==> config.mk <==
export PLATFORM = asap7
export DESIGN_NAME = ram_access_ctrl_flat
export DESIGN_NICKNAME = d
export VERILOG_FILES = /design/src/rtl/ram_access_pkg.sv /design/src/rtl/ram_access_ctrl_if.sv /design/src/rtl/ram_lane_align.sv /design/src/rtl/ram_access_ctrl.sv /design/src/flat_wrapper.sv
export SDC_FILE = /design/constraint.sdc
export NUM_CORES = 1
export LEC_CHECK = 0
export BUFFER_PORTS_ARGS = -buffer_cell BUFx3_ASAP7_75t_R
export CAP_MARGIN = 40
export CORE_ASPECT_RATIO = 2
export CORE_UTILIZATION = 50
export CORNER = BC
export DETAILED_ROUTE_END_ITERATION = 12
export HOLD_SLACK_MARGIN = 2.0
export PLACE_DENSITY = 0.81
export RECOVER_POWER = 25
export SYNTH_ARGS = -nofsm -noshare
export SYNTH_HDL_FRONTEND = slang
export SYNTH_HIERARCHICAL = 1
export SYNTH_MINIMUM_KEEP_SIZE = 0
export SYNTH_SLANG_ARGS = --single-unit
==> constraint.sdc <==
# times in ps, capacitances in fF
create_clock -name clk -period 920 [get_ports clk]
set_clock_uncertainty 10 [all_clocks]
set_input_delay 92 -clock clk [delete_from_list [all_inputs] [get_ports clk]]
set_output_delay 92 -clock clk [all_outputs]
set_load 0.5 [all_outputs]
==> src/rtl/ram_access_pkg.sv <==
// Shared encodings for the byte-enabled RAM access controller:
// request size codes and controller state encodings.
`default_nettype none

package ram_access_pkg;

    localparam logic [1:0] SIZE_BYTE = 2'b00;
    localparam logic [1:0] SIZE_HALF = 2'b01;
    localparam logic [1:0] SIZE_WORD = 2'b10;

    localparam int LANES = 4;

    typedef enum logic [1:0] {
        ST_IDLE   = 2'd0,
        ST_FIRST  = 2'd1,
        ST_SECOND = 2'd2
    } state_t;

endpackage

`default_nettype wire

==> src/rtl/ram_access_ctrl_if.sv <==
// Client request/response bus of the RAM access controller.
`default_nettype none

interface ram_access_ctrl_if #(
    parameter int RAM_ADDRESS_BITWIDTH = 16
);
    logic                            req_valid;
    logic                            req_ready;
    logic                            req_write;
    logic [1:0]                      req_size;
    logic                            req_sign_ext;
    logic [RAM_ADDRESS_BITWIDTH+1:0] req_address;
    logic [31:0]                     req_data;
    logic                            resp_valid;
    logic [31:0]                     resp_data;

    modport master (
        output req_valid, req_write, req_size, req_sign_ext, req_address, req_data,
        input  req_ready, resp_valid, resp_data
    );

    modport slave (
        input  req_valid, req_write, req_size, req_sign_ext, req_address, req_data,
        output req_ready, resp_valid, resp_data
    );
endinterface

`default_nettype wire

==> src/rtl/ram_lane_align.sv <==
// Combinational lane logic: byte-lane masks for both words, store data
// shift across the word pair, and load extract with sign/zero extension.
`default_nettype none

module ram_lane_align
    import ram_access_pkg::*;
(
    input  wire logic [1:0]  offset,
    input  wire logic [1:0]  size,
    input  wire logic        sign_ext,
    input  wire logic [31:0] wdata,
    input  wire logic [63:0] rdata,
    output logic             span,
    output logic [3:0]       first_mask,
    output logic [3:0]       second_mask,
    output logic [31:0]      wdata_lo,
    output logic [31:0]      wdata_hi,
    output logic [31:0]      rdata_ext
);

    logic [3:0]  size_mask;
    logic [7:0]  lane_bits;
    logic [4:0]  shamt;
    logic [63:0] wshift;
    logic [31:0] rsel;

    always_comb begin
        case (size)
            SIZE_BYTE: size_mask = 4'b0001;
            SIZE_HALF: size_mask = 4'b0011;
            default:   size_mask = 4'b1111;
        endcase

        // Lanes that fall off the top of the first word land in the second word
        lane_bits   = {4'b0000, size_mask} << offset;
        first_mask  = lane_bits[3:0];
        second_mask = lane_bits[7:4];
        span        = |lane_bits[7:4];

        shamt    = {offset, 3'b000};
        wshift   = {32'b0, wdata} << shamt;
        wdata_lo = wshift[31:0];
        wdata_hi = wshift[63:32];

        rsel = 32'(rdata >> shamt);
        case (size)
            SIZE_BYTE: rdata_ext = {{24{sign_ext & rsel[7]}}, rsel[7:0]};
            SIZE_HALF: rdata_ext = {{16{sign_ext & rsel[15]}}, rsel[15:0]};
            default:   rdata_ext = rsel;
        endcase
    end

endmodule

`default_nettype wire

==> src/rtl/ram_access_ctrl.sv <==
// Byte/half/word load-store controller for a word-wide byte-enabled RAM;
// unaligned accesses crossing a word boundary take two RAM cycles.
`default_nettype none

module ram_access_ctrl
    import ram_access_pkg::*;
#(
    parameter int RAM_ADDRESS_BITWIDTH = 16,
    parameter int DATA_BITWIDTH        = 32
)(
    input  wire logic                            clk,
    input  wire logic                            rst_n,
    ram_access_ctrl_if.slave                     bus,
    output logic [RAM_ADDRESS_BITWIDTH-1:0]      ram_address,
    output logic [LANES-1:0]                     ram_write_enable,
    output logic [DATA_BITWIDTH-1:0]             ram_data_out,
    input  wire logic [DATA_BITWIDTH-1:0]        ram_data_in
);

    state_t                          state;
    state_t                          state_next;
    logic                            lat_write;
    logic [1:0]                      lat_size;
    logic                            lat_sign;
    logic [RAM_ADDRESS_BITWIDTH+1:0] lat_addr;
    logic [31:0]                     lat_data;
    logic [31:0]                     first_word;
    logic                            resp_valid_reg;
    logic [31:0]                     resp_data_reg;

    logic [RAM_ADDRESS_BITWIDTH-1:0] word_addr;
    logic [63:0]                     read_window;
    logic                            span;
    logic [3:0]                      first_mask;
    logic [3:0]                      second_mask;
    logic [31:0]                     wdata_lo;
    logic [31:0]                     wdata_hi;
    logic [31:0]                     rdata_ext;

    assign word_addr      = lat_addr[RAM_ADDRESS_BITWIDTH+1:2];
    assign bus.req_ready  = (state == ST_IDLE);
    assign bus.resp_valid = resp_valid_reg;
    assign bus.resp_data  = resp_data_reg;

    // Second-word load data is combined with the word captured in FIRST
    assign read_window = (state == ST_SECOND) ? {ram_data_in, first_word}
                                              : {32'b0, ram_data_in};

    ram_lane_align u_align (
        .offset      (lat_addr[1:0]),
        .size        (lat_size),
        .sign_ext    (lat_sign),
        .wdata       (lat_data),
        .rdata       (read_window),
        .span        (span),
        .first_mask  (first_mask),
        .second_mask (second_mask),
        .wdata_lo    (wdata_lo),
        .wdata_hi    (wdata_hi),
        .rdata_ext   (rdata_ext)
    );

    always_ff @(posedge clk or negedge rst_n) begin
        if (!rst_n) state <= ST_IDLE;
        else        state <= state_next;
    end

    always_comb begin
        state_next       = state;
        ram_address      = '0;
        ram_write_enable = '0;
        ram_data_out     = '0;
        case (state)
            ST_IDLE: begin
                if (bus.req_valid) state_next = ST_FIRST;
            end
            ST_FIRST: begin
                state_next  = span ? ST_SECOND : ST_IDLE;
                ram_address = word_addr;
                if (lat_write) begin
                    ram_write_enable = first_mask;
                    ram_data_out     = wdata_lo;
                end
            end
            ST_SECOND: begin
                state_next  = ST_IDLE;
                ram_address = word_addr + {{(RAM_ADDRESS_BITWIDTH-1){1'b0}}, 1'b1};
                if (lat_write) begin
                    ram_write_enable = second_mask;
                    ram_data_out     = wdata_hi;
                end
            end
            default: state_next = ST_IDLE;
        endcase
    end

    always_ff @(posedge clk or negedge rst_n) begin
        if (!rst_n) begin
            lat_write      <= 1'b0;
            lat_size       <= '0;
            lat_sign       <= 1'b0;
            lat_addr       <= '0;
            lat_data       <= '0;
            first_word     <= '0;
            resp_valid_reg <= 1'b0;
            resp_data_reg  <= '0;
        end else begin
            resp_valid_reg <= 1'b0;
            case (state)
                ST_IDLE: begin
                    if (bus.req_valid) begin
                        lat_write <= bus.req_write;
                        lat_size  <= bus.req_size;
                        lat_sign  <= bus.req_sign_ext;
                        lat_addr  <= bus.req_address;
                        lat_data  <= bus.req_data;
                    end
                end
                ST_FIRST: begin
                    first_word <= ram_data_in;
                    if (!span) begin
                        resp_valid_reg <= 1'b1;
                        resp_data_reg  <= lat_write ? 32'b0 : rdata_ext;
                    end
                end
                ST_SECOND: begin
                    resp_valid_reg <= 1'b1;
                    resp_data_reg  <= lat_write ? 32'b0 : rdata_ext;
                end
                default: ;
            endcase
        end
    end

endmodule

`default_nettype wire

==> src/flat_wrapper.sv <==
// flat-port wrapper written by rule: the top's interface ports become plain ports
module ram_access_ctrl_flat import ram_access_pkg::*;
#(
    parameter int RAM_ADDRESS_BITWIDTH = 16,
    parameter int DATA_BITWIDTH        = 32
)
  (clk, rst_n, ram_address, ram_write_enable, ram_data_out, ram_data_in, bus_req_valid, bus_req_write, bus_req_size, bus_req_sign_ext, bus_req_address, bus_req_data, bus_req_ready, bus_resp_valid, bus_resp_data);
  ram_access_ctrl_if #(.RAM_ADDRESS_BITWIDTH(RAM_ADDRESS_BITWIDTH)) bus_i ();
  input  wire logic clk;
  input  wire logic rst_n;
  output logic [RAM_ADDRESS_BITWIDTH-1:0] ram_address;
  output logic [LANES-1:0] ram_write_enable;
  output logic [DATA_BITWIDTH-1:0] ram_data_out;
  input  wire logic [DATA_BITWIDTH-1:0] ram_data_in;
  input wire logic [$bits(bus_i.req_valid)-1:0] bus_req_valid;
  input wire logic [$bits(bus_i.req_write)-1:0] bus_req_write;
  input wire logic [$bits(bus_i.req_size)-1:0] bus_req_size;
  input wire logic [$bits(bus_i.req_sign_ext)-1:0] bus_req_sign_ext;
  input wire logic [$bits(bus_i.req_address)-1:0] bus_req_address;
  input wire logic [$bits(bus_i.req_data)-1:0] bus_req_data;
  output wire logic [$bits(bus_i.req_ready)-1:0] bus_req_ready;
  output wire logic [$bits(bus_i.resp_valid)-1:0] bus_resp_valid;
  output wire logic [$bits(bus_i.resp_data)-1:0] bus_resp_data;
  assign bus_i.req_valid = bus_req_valid;
  assign bus_i.req_write = bus_req_write;
  assign bus_i.req_size = bus_req_size;
  assign bus_i.req_sign_ext = bus_req_sign_ext;
  assign bus_i.req_address = bus_req_address;
  assign bus_i.req_data = bus_req_data;
  assign bus_req_ready = bus_i.req_ready;
  assign bus_resp_valid = bus_i.resp_valid;
  assign bus_resp_data = bus_i.resp_data;
  ram_access_ctrl #(.RAM_ADDRESS_BITWIDTH(RAM_ADDRESS_BITWIDTH), .DATA_BITWIDTH(DATA_BITWIDTH)) u_core (.clk(clk), .rst_n(rst_n), .bus(bus_i), .ram_address(ram_address), .ram_write_enable(ram_write_enable), .ram_data_out(ram_data_out), .ram_data_in(ram_data_in));
endmodule
==> results of run 1 <==
[layout make-up]
type,instances,area [sq um]
clock buffers,23,6.33
clock inverters,9,0.744
fillers,1370,103
inverters,98,4.40
multi-input cells,778,76.0
flip-flops and latches,121,45.9
well taps,170,4.96
tie cells,130,5.69
repair buffers,189,18.3
[cell usage in the layout (no fill, tap or decap), drive strengths merged, types with 5 or more instances in the layout]
cell	n
BUF	212
AO21	201
NOR2	163
DFFASRHQN	121
TIEHI	121
AND2	117
INV	107
AND3	68
AOI22	36
NAND2	33
OA211	29
AOI21	24
OR3	22
AO22	17
OA21	16
AOI211	9
AO211	9
TIELO	9
OR2	6
OR5	6
OR4	5
OAI21	5
[stage by stage]
step	power [W]	hold WS [ps]
floorplan	0.000904	38.9
global placement	0.00100	41.4
detailed placement	0.00102	42.1
CTS	0.00132	27.1
global route	0.00137	14.5
finish	0.00132	16.9
[worst max-delay path by stage]
| stage | end | slack, ps | depth (start not counted) |
|---|---|---|---|
| after floorplan | u_core/bus.resp_data[24] | 601 | 15 |
| after global placement | u_core/bus.resp_data[17] | 395 | 10 |
| after detailed placement | u_core/bus.resp_data[28] | 391 | 10 |
| after CTS | u_core/bus.resp_data[17] | 388 | 10 |
| after global routing | u_core/bus.resp_data[18] | 348 | 10 |
| final | u_core/bus.resp_data[28] | 358 | 10 |
[power groups by stage]
stage / sequential, W / clock [W] / combinational, W
after floorplan: 0.000335 / 0 / 0.000569
after global placement: 0.000348 / 0 / 0.000655
after detailed placement: 0.000349 / 0 / 0.000668
after CTS: 0.000346 / 0.000304 / 0.000670
after global routing: 0.000351 / 0.000311 / 0.000704
final: 0.000347 / 0.000301 / 0.000676
[metal layers]
| metal | wire [um] | up-vias | GRT usage (%) |
|---|---|---|---|
| M1 | - | 4030 | - |
| M2 | 953 | 5546 | 20.6 |
| M3 | 1790 | 560 | 25.8 |
| M4 | 260 | 136 | 3.70 |
| M5 | 178 | 0 | 5.28 |
| M6 | 0 | 0 | 0 |
| M7 | 0 | - | 0 |
==> flow_metrics.env, run 1 <==
export IMPL_crit_path_start_kind="flop"
export IMPL_grt_pass1_vias=9339
export IMPL_min_path_type="input pin to async pin"
export IMPL_p_seq_share_pct=26.2
export IMPL_track_usage_pct=11.5
export IMPL_finalMaxSlewViolations=0
export IMPL_via_per_inst=6.77
export IMPL_max_cap_viol_count=0
export IMPL_pwr_share_comb_pct=51.1
export IMPL_rsz0062_at_grt="no"
export IMPL_path_buf_inv=1
export IMPL_p_clk_share_pct=22.8
export IMPL_finalNonFillerCells=1518
export IMPL_fin_setup_tns_ps=0
export IMPL_relSlewSlack_pct=40.8
export IMPL_hold_buffers=0
export IMPL_gp_congestion=0.556
export IMPL_post_place_ws_ps=391
export IMPL_htree_levels=4
export IMPL_rr_worst_depth=10
export IMPL_post_drt_wl_per_cell_um=2.10
export IMPL_stdcell_area_sq_um=162
export IMPL_setup_viol=0
export IMPL_syn_area_per_cell_sq_um=0.121
export IMPL_ant_nets=0
export IMPL_tightestPinTransition_ps=189
export IMPL_slowest_delay_ps=99
export IMPL_p_sw_share_pct=37.7
export IMPL_p_leak_nw=89.2
export IMPL_grt_overflow=0
export IMPL_p_per_area_nw_per_um2=8160
export IMPL_placed_area_sq_um=155
export IMPL_cts_resized=0
export IMPL_routed_wl_um=3190
export IMPL_period_share_pct=61.1
export IMPL_final_hold_viol_count=0
export IMPL_vias=10272
export IMPL_critical_path_cell_chain="NAND2x2, BUFx3, NOR2x1, AO21x1, AND2x2, AOI21x1, AOI211x1, OR3x1, AND2x2, AO21x1"
export IMPL_r2r_slack_ps=358
export IMPL_fmax_ghz=1.78
export IMPL_cts_tree="done"
export IMPL_end_kind="flop"
export IMPL_critPathTopFamily="simple AND/OR/NAND/NOR gates"
export IMPL_cts_root_buf="BUFx8"
export IMPL_post_cts_setup_buffer_count=0
export IMPL_critPathMaxFanout=56
export IMPL_startpoint="u_core/state[0]"
export IMPL_crit_type="flop to flop"
export IMPL_rows=85
export IMPL_syn_area_sq_um=135
export IMPL_pin_count=175
export IMPL_cts_num_sinks=121
export IMPL_status="finished, final reports clean"
export IMPL_rr_startpoint="u_core/state[0]"
export IMPL_drc=0
export IMPL_ir_drop_mv=2.31
export IMPL_die_y_um=25.2
export IMPL_port_buffers=174
export IMPL_synth_warnings=34
export IMPL_dieWidth_um=13.6
export IMPL_dp_cells=1483
export IMPL_dr_pass1_iters=4
export IMPL_utilization_pct=61.2
export IMPL_initialDrtViolationCount=290
export IMPL_area_growth_syn_to_layout_pct=20.3
export IMPL_p_int_w=0.000824
export IMPL_grt_pass1_wl_um=4870
export IMPL_worstPathArrival_ps=603
export IMPL_min_period_ps=562
export IMPL_numCtsBuffers=17
export IMPL_critPathRequiredTime_ps=961
export IMPL_core_region_area_sq_um=265
export IMPL_slowest_stage="DFFASRHQNx1"
export IMPL_setup_ws_ps=358
export IMPL_r2r_end="u_core/bus.resp_data[28]"
export IMPL_drive_above_1_share_pct=30.4
export IMPL_initial_core_util_pct=50.8
export IMPL_fin_nets=1424
export IMPL_dp_hpwl_um=2490
export IMPL_clockBufferDepth=2
export IMPL_p_sw_w=0.000500
export IMPL_grt_max_degree=62
export IMPL_dieArea_sq_um=343
export IMPL_n_antenna_cell=0
export IMPL_clk_pin_slew_ps=9
export IMPL_synthCells=1112
export IMPL_clock_latency_ps=62
No activity file was read; power rests on OpenSTA's default activity.
==> run 2: changes to the inputs <==
clock period = 575 ps   (was 920 ps; I/O delays follow)
==> flow_metrics.env, run 2 (synthesis results as in run 1) <==
export IMPL_dp_cells=1485
export IMPL_grt_use_m4_pct=3.76
export IMPL_gp_congestion=0.591
export IMPL_routed_wl_um=3420
export IMPL_rows=85
export IMPL_gr_usage_m2_pct=21.9
export IMPL_vias=10754
export IMPL_dieWidth_um=13.6
export IMPL_dieArea_sq_um=343
export IMPL_crit_path_start_kind="flop"
export IMPL_final_common_cell="AO21x1"
export IMPL_final_hold_viol_count=0
export IMPL_drive_above_1_share_pct=34.0
export IMPL_core_region_area_sq_um=265
export IMPL_setup_ws_ps=133
export IMPL_power_total_w=0.00216
export IMPL_critPathMaxFanout=43
export IMPL_stdcell_area_sq_um=167
export IMPL_grt_pass1_wl_um=5290
export IMPL_clock_latency_ps=60
export IMPL_area_growth_syn_to_layout_pct=24.2
export IMPL_die_y_um=25.2
export IMPL_initialDrtViolationCount=337
export IMPL_fmax_ghz=2.26
export IMPL_post_place_ws_ps=144
export IMPL_min_path_type="input pin to flop"
export IMPL_fin_setup_tns_ps=0
export IMPL_min_period_ps=442
export IMPL_rr_startpoint="u_core/state[1]"
export IMPL_dr_pass1_iters=4
export IMPL_fin_nets=1497
export IMPL_grt_max_degree=66
export IMPL_critPathRequiredTime_ps=617
export IMPL_setup_viol=0
export IMPL_worstHoldStart="ram_data_in[30]"
export IMPL_ant_nets=0
export IMPL_relSlewSlack_pct=45.0
export IMPL_dp_hpwl_um=2570
export IMPL_p_leak_nw=92.3
export IMPL_ir_drop_mv=4.03
export IMPL_finalNonFillerCells=1591
export IMPL_status="finished, final reports clean"
export IMPL_period_share_pct=76.9
export IMPL_whs_path_depth=2
export IMPL_cts_tree="done"
export IMPL_p_per_area_nw_per_um2=12900
export IMPL_multi_input_area_sq_um=76.0
export IMPL_r2r_end="u_core/bus.resp_data[16]"
export IMPL_numCtsBuffers=17
export IMPL_crit_type="flop to flop"
export IMPL_via_per_inst=6.76
export IMPL_drc=0
export IMPL_tightestPinTransition_ps=176
export IMPL_port_buffers=174
export IMPL_placed_area_sq_um=155
export IMPL_worstPathArrival_ps=484
export IMPL_clk_pin_slew_ps=9
export IMPL_max_cap_viol_count=0
export IMPL_grt_pass1_vias=10271
export IMPL_grt_use_m3_pct=28.2
export IMPL_min_to="u_core/first_word[30]"
export IMPL_post_drt_wl_per_cell_um=2.15
export IMPL_n_antenna_cell=0
export IMPL_grt_busiest_layer="M3"
export IMPL_r2r_slack_ps=133
export IMPL_initial_core_util_pct=50.8
export IMPL_final_cell_mix="AO21x1 (201), BUFx3 (178), NOR2x1 (163)"
export IMPL_pin_count=175
export IMPL_cts_num_sinks=121
export IMPL_end_kind="flop"
export IMPL_n_fill_cell=1442
export IMPL_track_usage_pct=12.3
export IMPL_clockBufferDepth=2
export IMPL_rsz0062_at_grt="no"
export IMPL_ff_latch_area_sq_um=45.9
export IMPL_rr_worst_depth=10
export IMPL_htree_levels=4
export IMPL_grt_overflow=0
export IMPL_cts_root_buf="BUFx8"
export IMPL_finalMaxSlewViolations=0
==> run 2: cell type report <==
| class | count | share of cell area [%] |
|---|---|---|
| clock buffers | 25 | 4.12 |
| clock inverters | 7 | 0.357 |
| inverters | 98 | 2.63 |
| multi-input cells | 778 | 45.4 |
| flip-flops and latches | 121 | 27.4 |
| well taps | 170 | 2.96 |
| tie cells | 130 | 3.40 |
| repair buffers | 262 | 13.8 |
==> run 2: repair_timing <==
action,4_1_cts,5_1_grt
hold buffers,73,0
resized for setup,0,0
hold endpoints to repair,98,0
setup buffers,0,0
==> run 2: metal layers <==
metal	routed length (um)	part of all wire (%)
M5	199	5.8
M3	1950	57
M4	281	8.2
M2	993	29
M7	0	0
M6	0	0
==> run 2: worst max-delay path: stages (launching register included) <==
cell and delay, ps:
DFFASRHQNx1 58, INVx2 39, NAND2x2 80, NOR2x1 17
AO21x1 21, AND2x2 17, AOI21x1 16, AOI211x1 87
OR3x1 41, AND2x2 15, AO21x1 15
==> run 2: worst max path at each step <==
| stage | from | endpoint | cells past startpoint |
|---|---|---|---|
| after detailed placement | u_core/state[1] | u_core/bus.resp_data[16] | 10 |
| after global routing | u_core/state[1] | u_core/bus.resp_data[16] | 10 |
| after floorplan | u_core/state[1] | u_core/bus.resp_data[25] | 15 |
| final | u_core/state[1] | u_core/bus.resp_data[16] | 10 |
| after global placement | u_core/state[1] | u_core/bus.resp_data[19] | 10 |
| after CTS | u_core/state[1] | u_core/bus.resp_data[16] | 10 |
==> run 2: where the power goes <==
group          internal [W]  switching (W)
combinational      0.000545       0.000551
clock              0.000348       0.000161
sequential         0.000456       0.000102
==> run 2: stage by stage <==
stage | hold slack, ps | util, %
6_report | 4.02 | 63.1
5_1_grt | 2.01 | 63.1
4_1_cts | 2.12 | 63.1
3_5_place_dp | 40.9 | 58.3
3_3_place_gp | 40.9 | 57.7
2_1_floorplan | 30.6 | -
==> run 3: changes to the inputs <==
clock period = 434 ps   (was 575 ps; I/O delays follow)
==> flow_metrics.env, run 3 (synthesis results as in run 1) <==
export IMPL_wl_m2_um=1030
export IMPL_crit_path_start_kind="flop"
export IMPL_critPathRequiredTime_ps=381
export IMPL_clockBufferDepth=2
export IMPL_routed_wl_um=3600
export IMPL_port_buffers=174
export IMPL_finalMaxSlewViolations=0
export IMPL_ir_drop_mv=6.31
export IMPL_cts_num_sinks=121
export IMPL_slowest_delay_ps=61
export IMPL_gp_congestion=0.604
export IMPL_worstHoldStart="ram_data_in[14]"
export IMPL_ff_latch_area_sq_um=45.9
export IMPL_cts_root_buf="BUFx8"
export IMPL_post_cts_setup_buffer_count=0
export IMPL_n_antenna_cell=0
export IMPL_initialDrtViolationCount=325
export IMPL_rr_startpoint="u_core/state[1]"
export IMPL_via_per_inst=6.79
export IMPL_p_leak_nw=96.2
export IMPL_area_growth_syn_to_layout_pct=29.5
export IMPL_fin_setup_tns_ps=0
export IMPL_die_y_um=25.2
export IMPL_rsz0062_at_grt="no"
export IMPL_ant_nets=0
export IMPL_fmax_ghz=2.51
export IMPL_cts_resized=0
export IMPL_relSlewSlack_pct=19.4
export IMPL_grt_pass1_vias=10912
export IMPL_crit_type="flop to output pin"
export IMPL_dieArea_sq_um=343
export IMPL_multi_input_area_sq_um=76.0
export IMPL_htree_levels=4
export IMPL_post_drt_wl_per_cell_um=2.12
export IMPL_end_kind="output pin"
export IMPL_wl_m4_um=311
export IMPL_final_common_cell="AO21x1"
export IMPL_track_usage_pct=13.0
export IMPL_grt_max_degree=88
export IMPL_numCtsBuffers=17
export IMPL_period_share_pct=91.8
export IMPL_hold_buffers=171
export IMPL_routed_wl_m3_um=2100
export IMPL_power_total_w=0.00288
export IMPL_max_cap_viol_count=0
export IMPL_clock_latency_ps=67
export IMPL_drive_above_1_share_pct=38.6
export IMPL_min_period_ps=398
export IMPL_clk_pin_slew_ps=10
export IMPL_drc=0
export IMPL_setup_viol=0
export IMPL_initial_core_util_pct=50.8
export IMPL_status="finished, final reports clean"
export IMPL_final_cell_mix="AO21x1 (201), BUFx3 (188), BUFx2 (176)"
export IMPL_core_region_area_sq_um=265
export IMPL_critical_path_cell_chain="BUFx3, INVx1, AND2x4, AOI22x1, NOR2x1, BUFx3"
export IMPL_fin_nets=1603
export IMPL_dieWidth_um=13.6
export IMPL_dr_pass1_iters=4
export IMPL_n_fill_cell=1325
export IMPL_min_path_type="input pin to flop"
export IMPL_critPathMaxFanout=87
export IMPL_slowest_stage="AND2x4"
export IMPL_vias=11515
export IMPL_dp_hpwl_um=2530
export IMPL_cts_tree="done"
export IMPL_p_per_area_nw_per_um2=16500
export IMPL_rows=85
export IMPL_final_hold_viol_count=0
export IMPL_grt_overflow=0
export IMPL_startpoint="u_core/state[0]"
export IMPL_pin_count=175
export IMPL_worstPathArrival_ps=345
export IMPL_grt_pass1_wl_um=5570
export IMPL_tightestPinTransition_ps=258
export IMPL_utilization_pct=65.8
export IMPL_crit_top_cell="BUFx3"
run 3: cell count changes in the layout (fill, tap and decap cells not counted):
cell	change
BUFx2	+99
BUFx12f	-2
INVx5	-1
INVx3	+1
INVx4	+1
BUFx3	+10
BUFx8	-1
BUFx16f	-1
run 3: layer usage:
| layer | GRT usage, % | part of all wire (%) |
|---|---|---|
| M7 | 0 | 0 |
| M6 | 0 | 0 |
| M5 | 4.89 | 4.5 |
| M4 | 3.22 | 8.6 |
| M3 | 30.8 | 58 |
| M2 | 23.3 | 29 |
run 3: stage by stage:
| stage | cell area [sq um] | hold WS, ps | instances | setup WS, ps |
|---|---|---|---|---|
| after floorplan | 140 | 16.5 | 1240 | 115 |
| after global placement | 154 | 42.6 | 1490 | 95.2 |
| after detailed placement | 155 | 36.7 | 1492 | 107 |
| after CTS | 174 | 2.70 | 1695 | 45.9 |
| after global routing | 175 | 2.32 | 1697 | 28.4 |
| final | 175 | 5.53 | 1697 | 35.7 |
run 3: area by class of cell:
type | count | share of cell area, %
Multi-Input combinational cell | 778 | 43.5
Sequential cell | 121 | 26.3
Timing Repair Buffer | 368 | 17.3
Clock buffer | 24 | 3.85
Tie cell | 130 | 3.26
Tap cell | 170 | 2.84
Inverter | 98 | 2.52
Clock inverter | 8 | 0.376
run 3: worst paths after layout:
| check | end | slack (ps) | depth (start not counted) |
|---|---|---|---|
| worst min register to register | u_core/lat_data[22] | 44 | 2 |
| min in group asynchronous | u_core/lat_data[25] | 19 | 4 |
| max in group asynchronous | u_core/bus.resp_data[30] | 237 | 5 |
| worst min-delay path | u_core/first_word[14] | 6 | 3 |
| worst max register to register | u_core/bus.resp_data[20] | 94 | 12 |
| worst max-delay path | ram_data_out[5] | 36 | 6 |
run 3: where the power goes:
group          internal (W)  switching (W)  total, W
Sequential         0.000604       0.000127  0.000732
Combinational      0.000729       0.000746   0.00147
Clock              0.000454       0.000217  0.000671
run 3: worst max-delay path: cells and delay by family, from the launching register on:
kind	cells	cell delay, ps
AOI/OAI and AO/OA	1	32
buffers and inverters	3	91
DFF	1	48
and+or+nand+nor	2	74
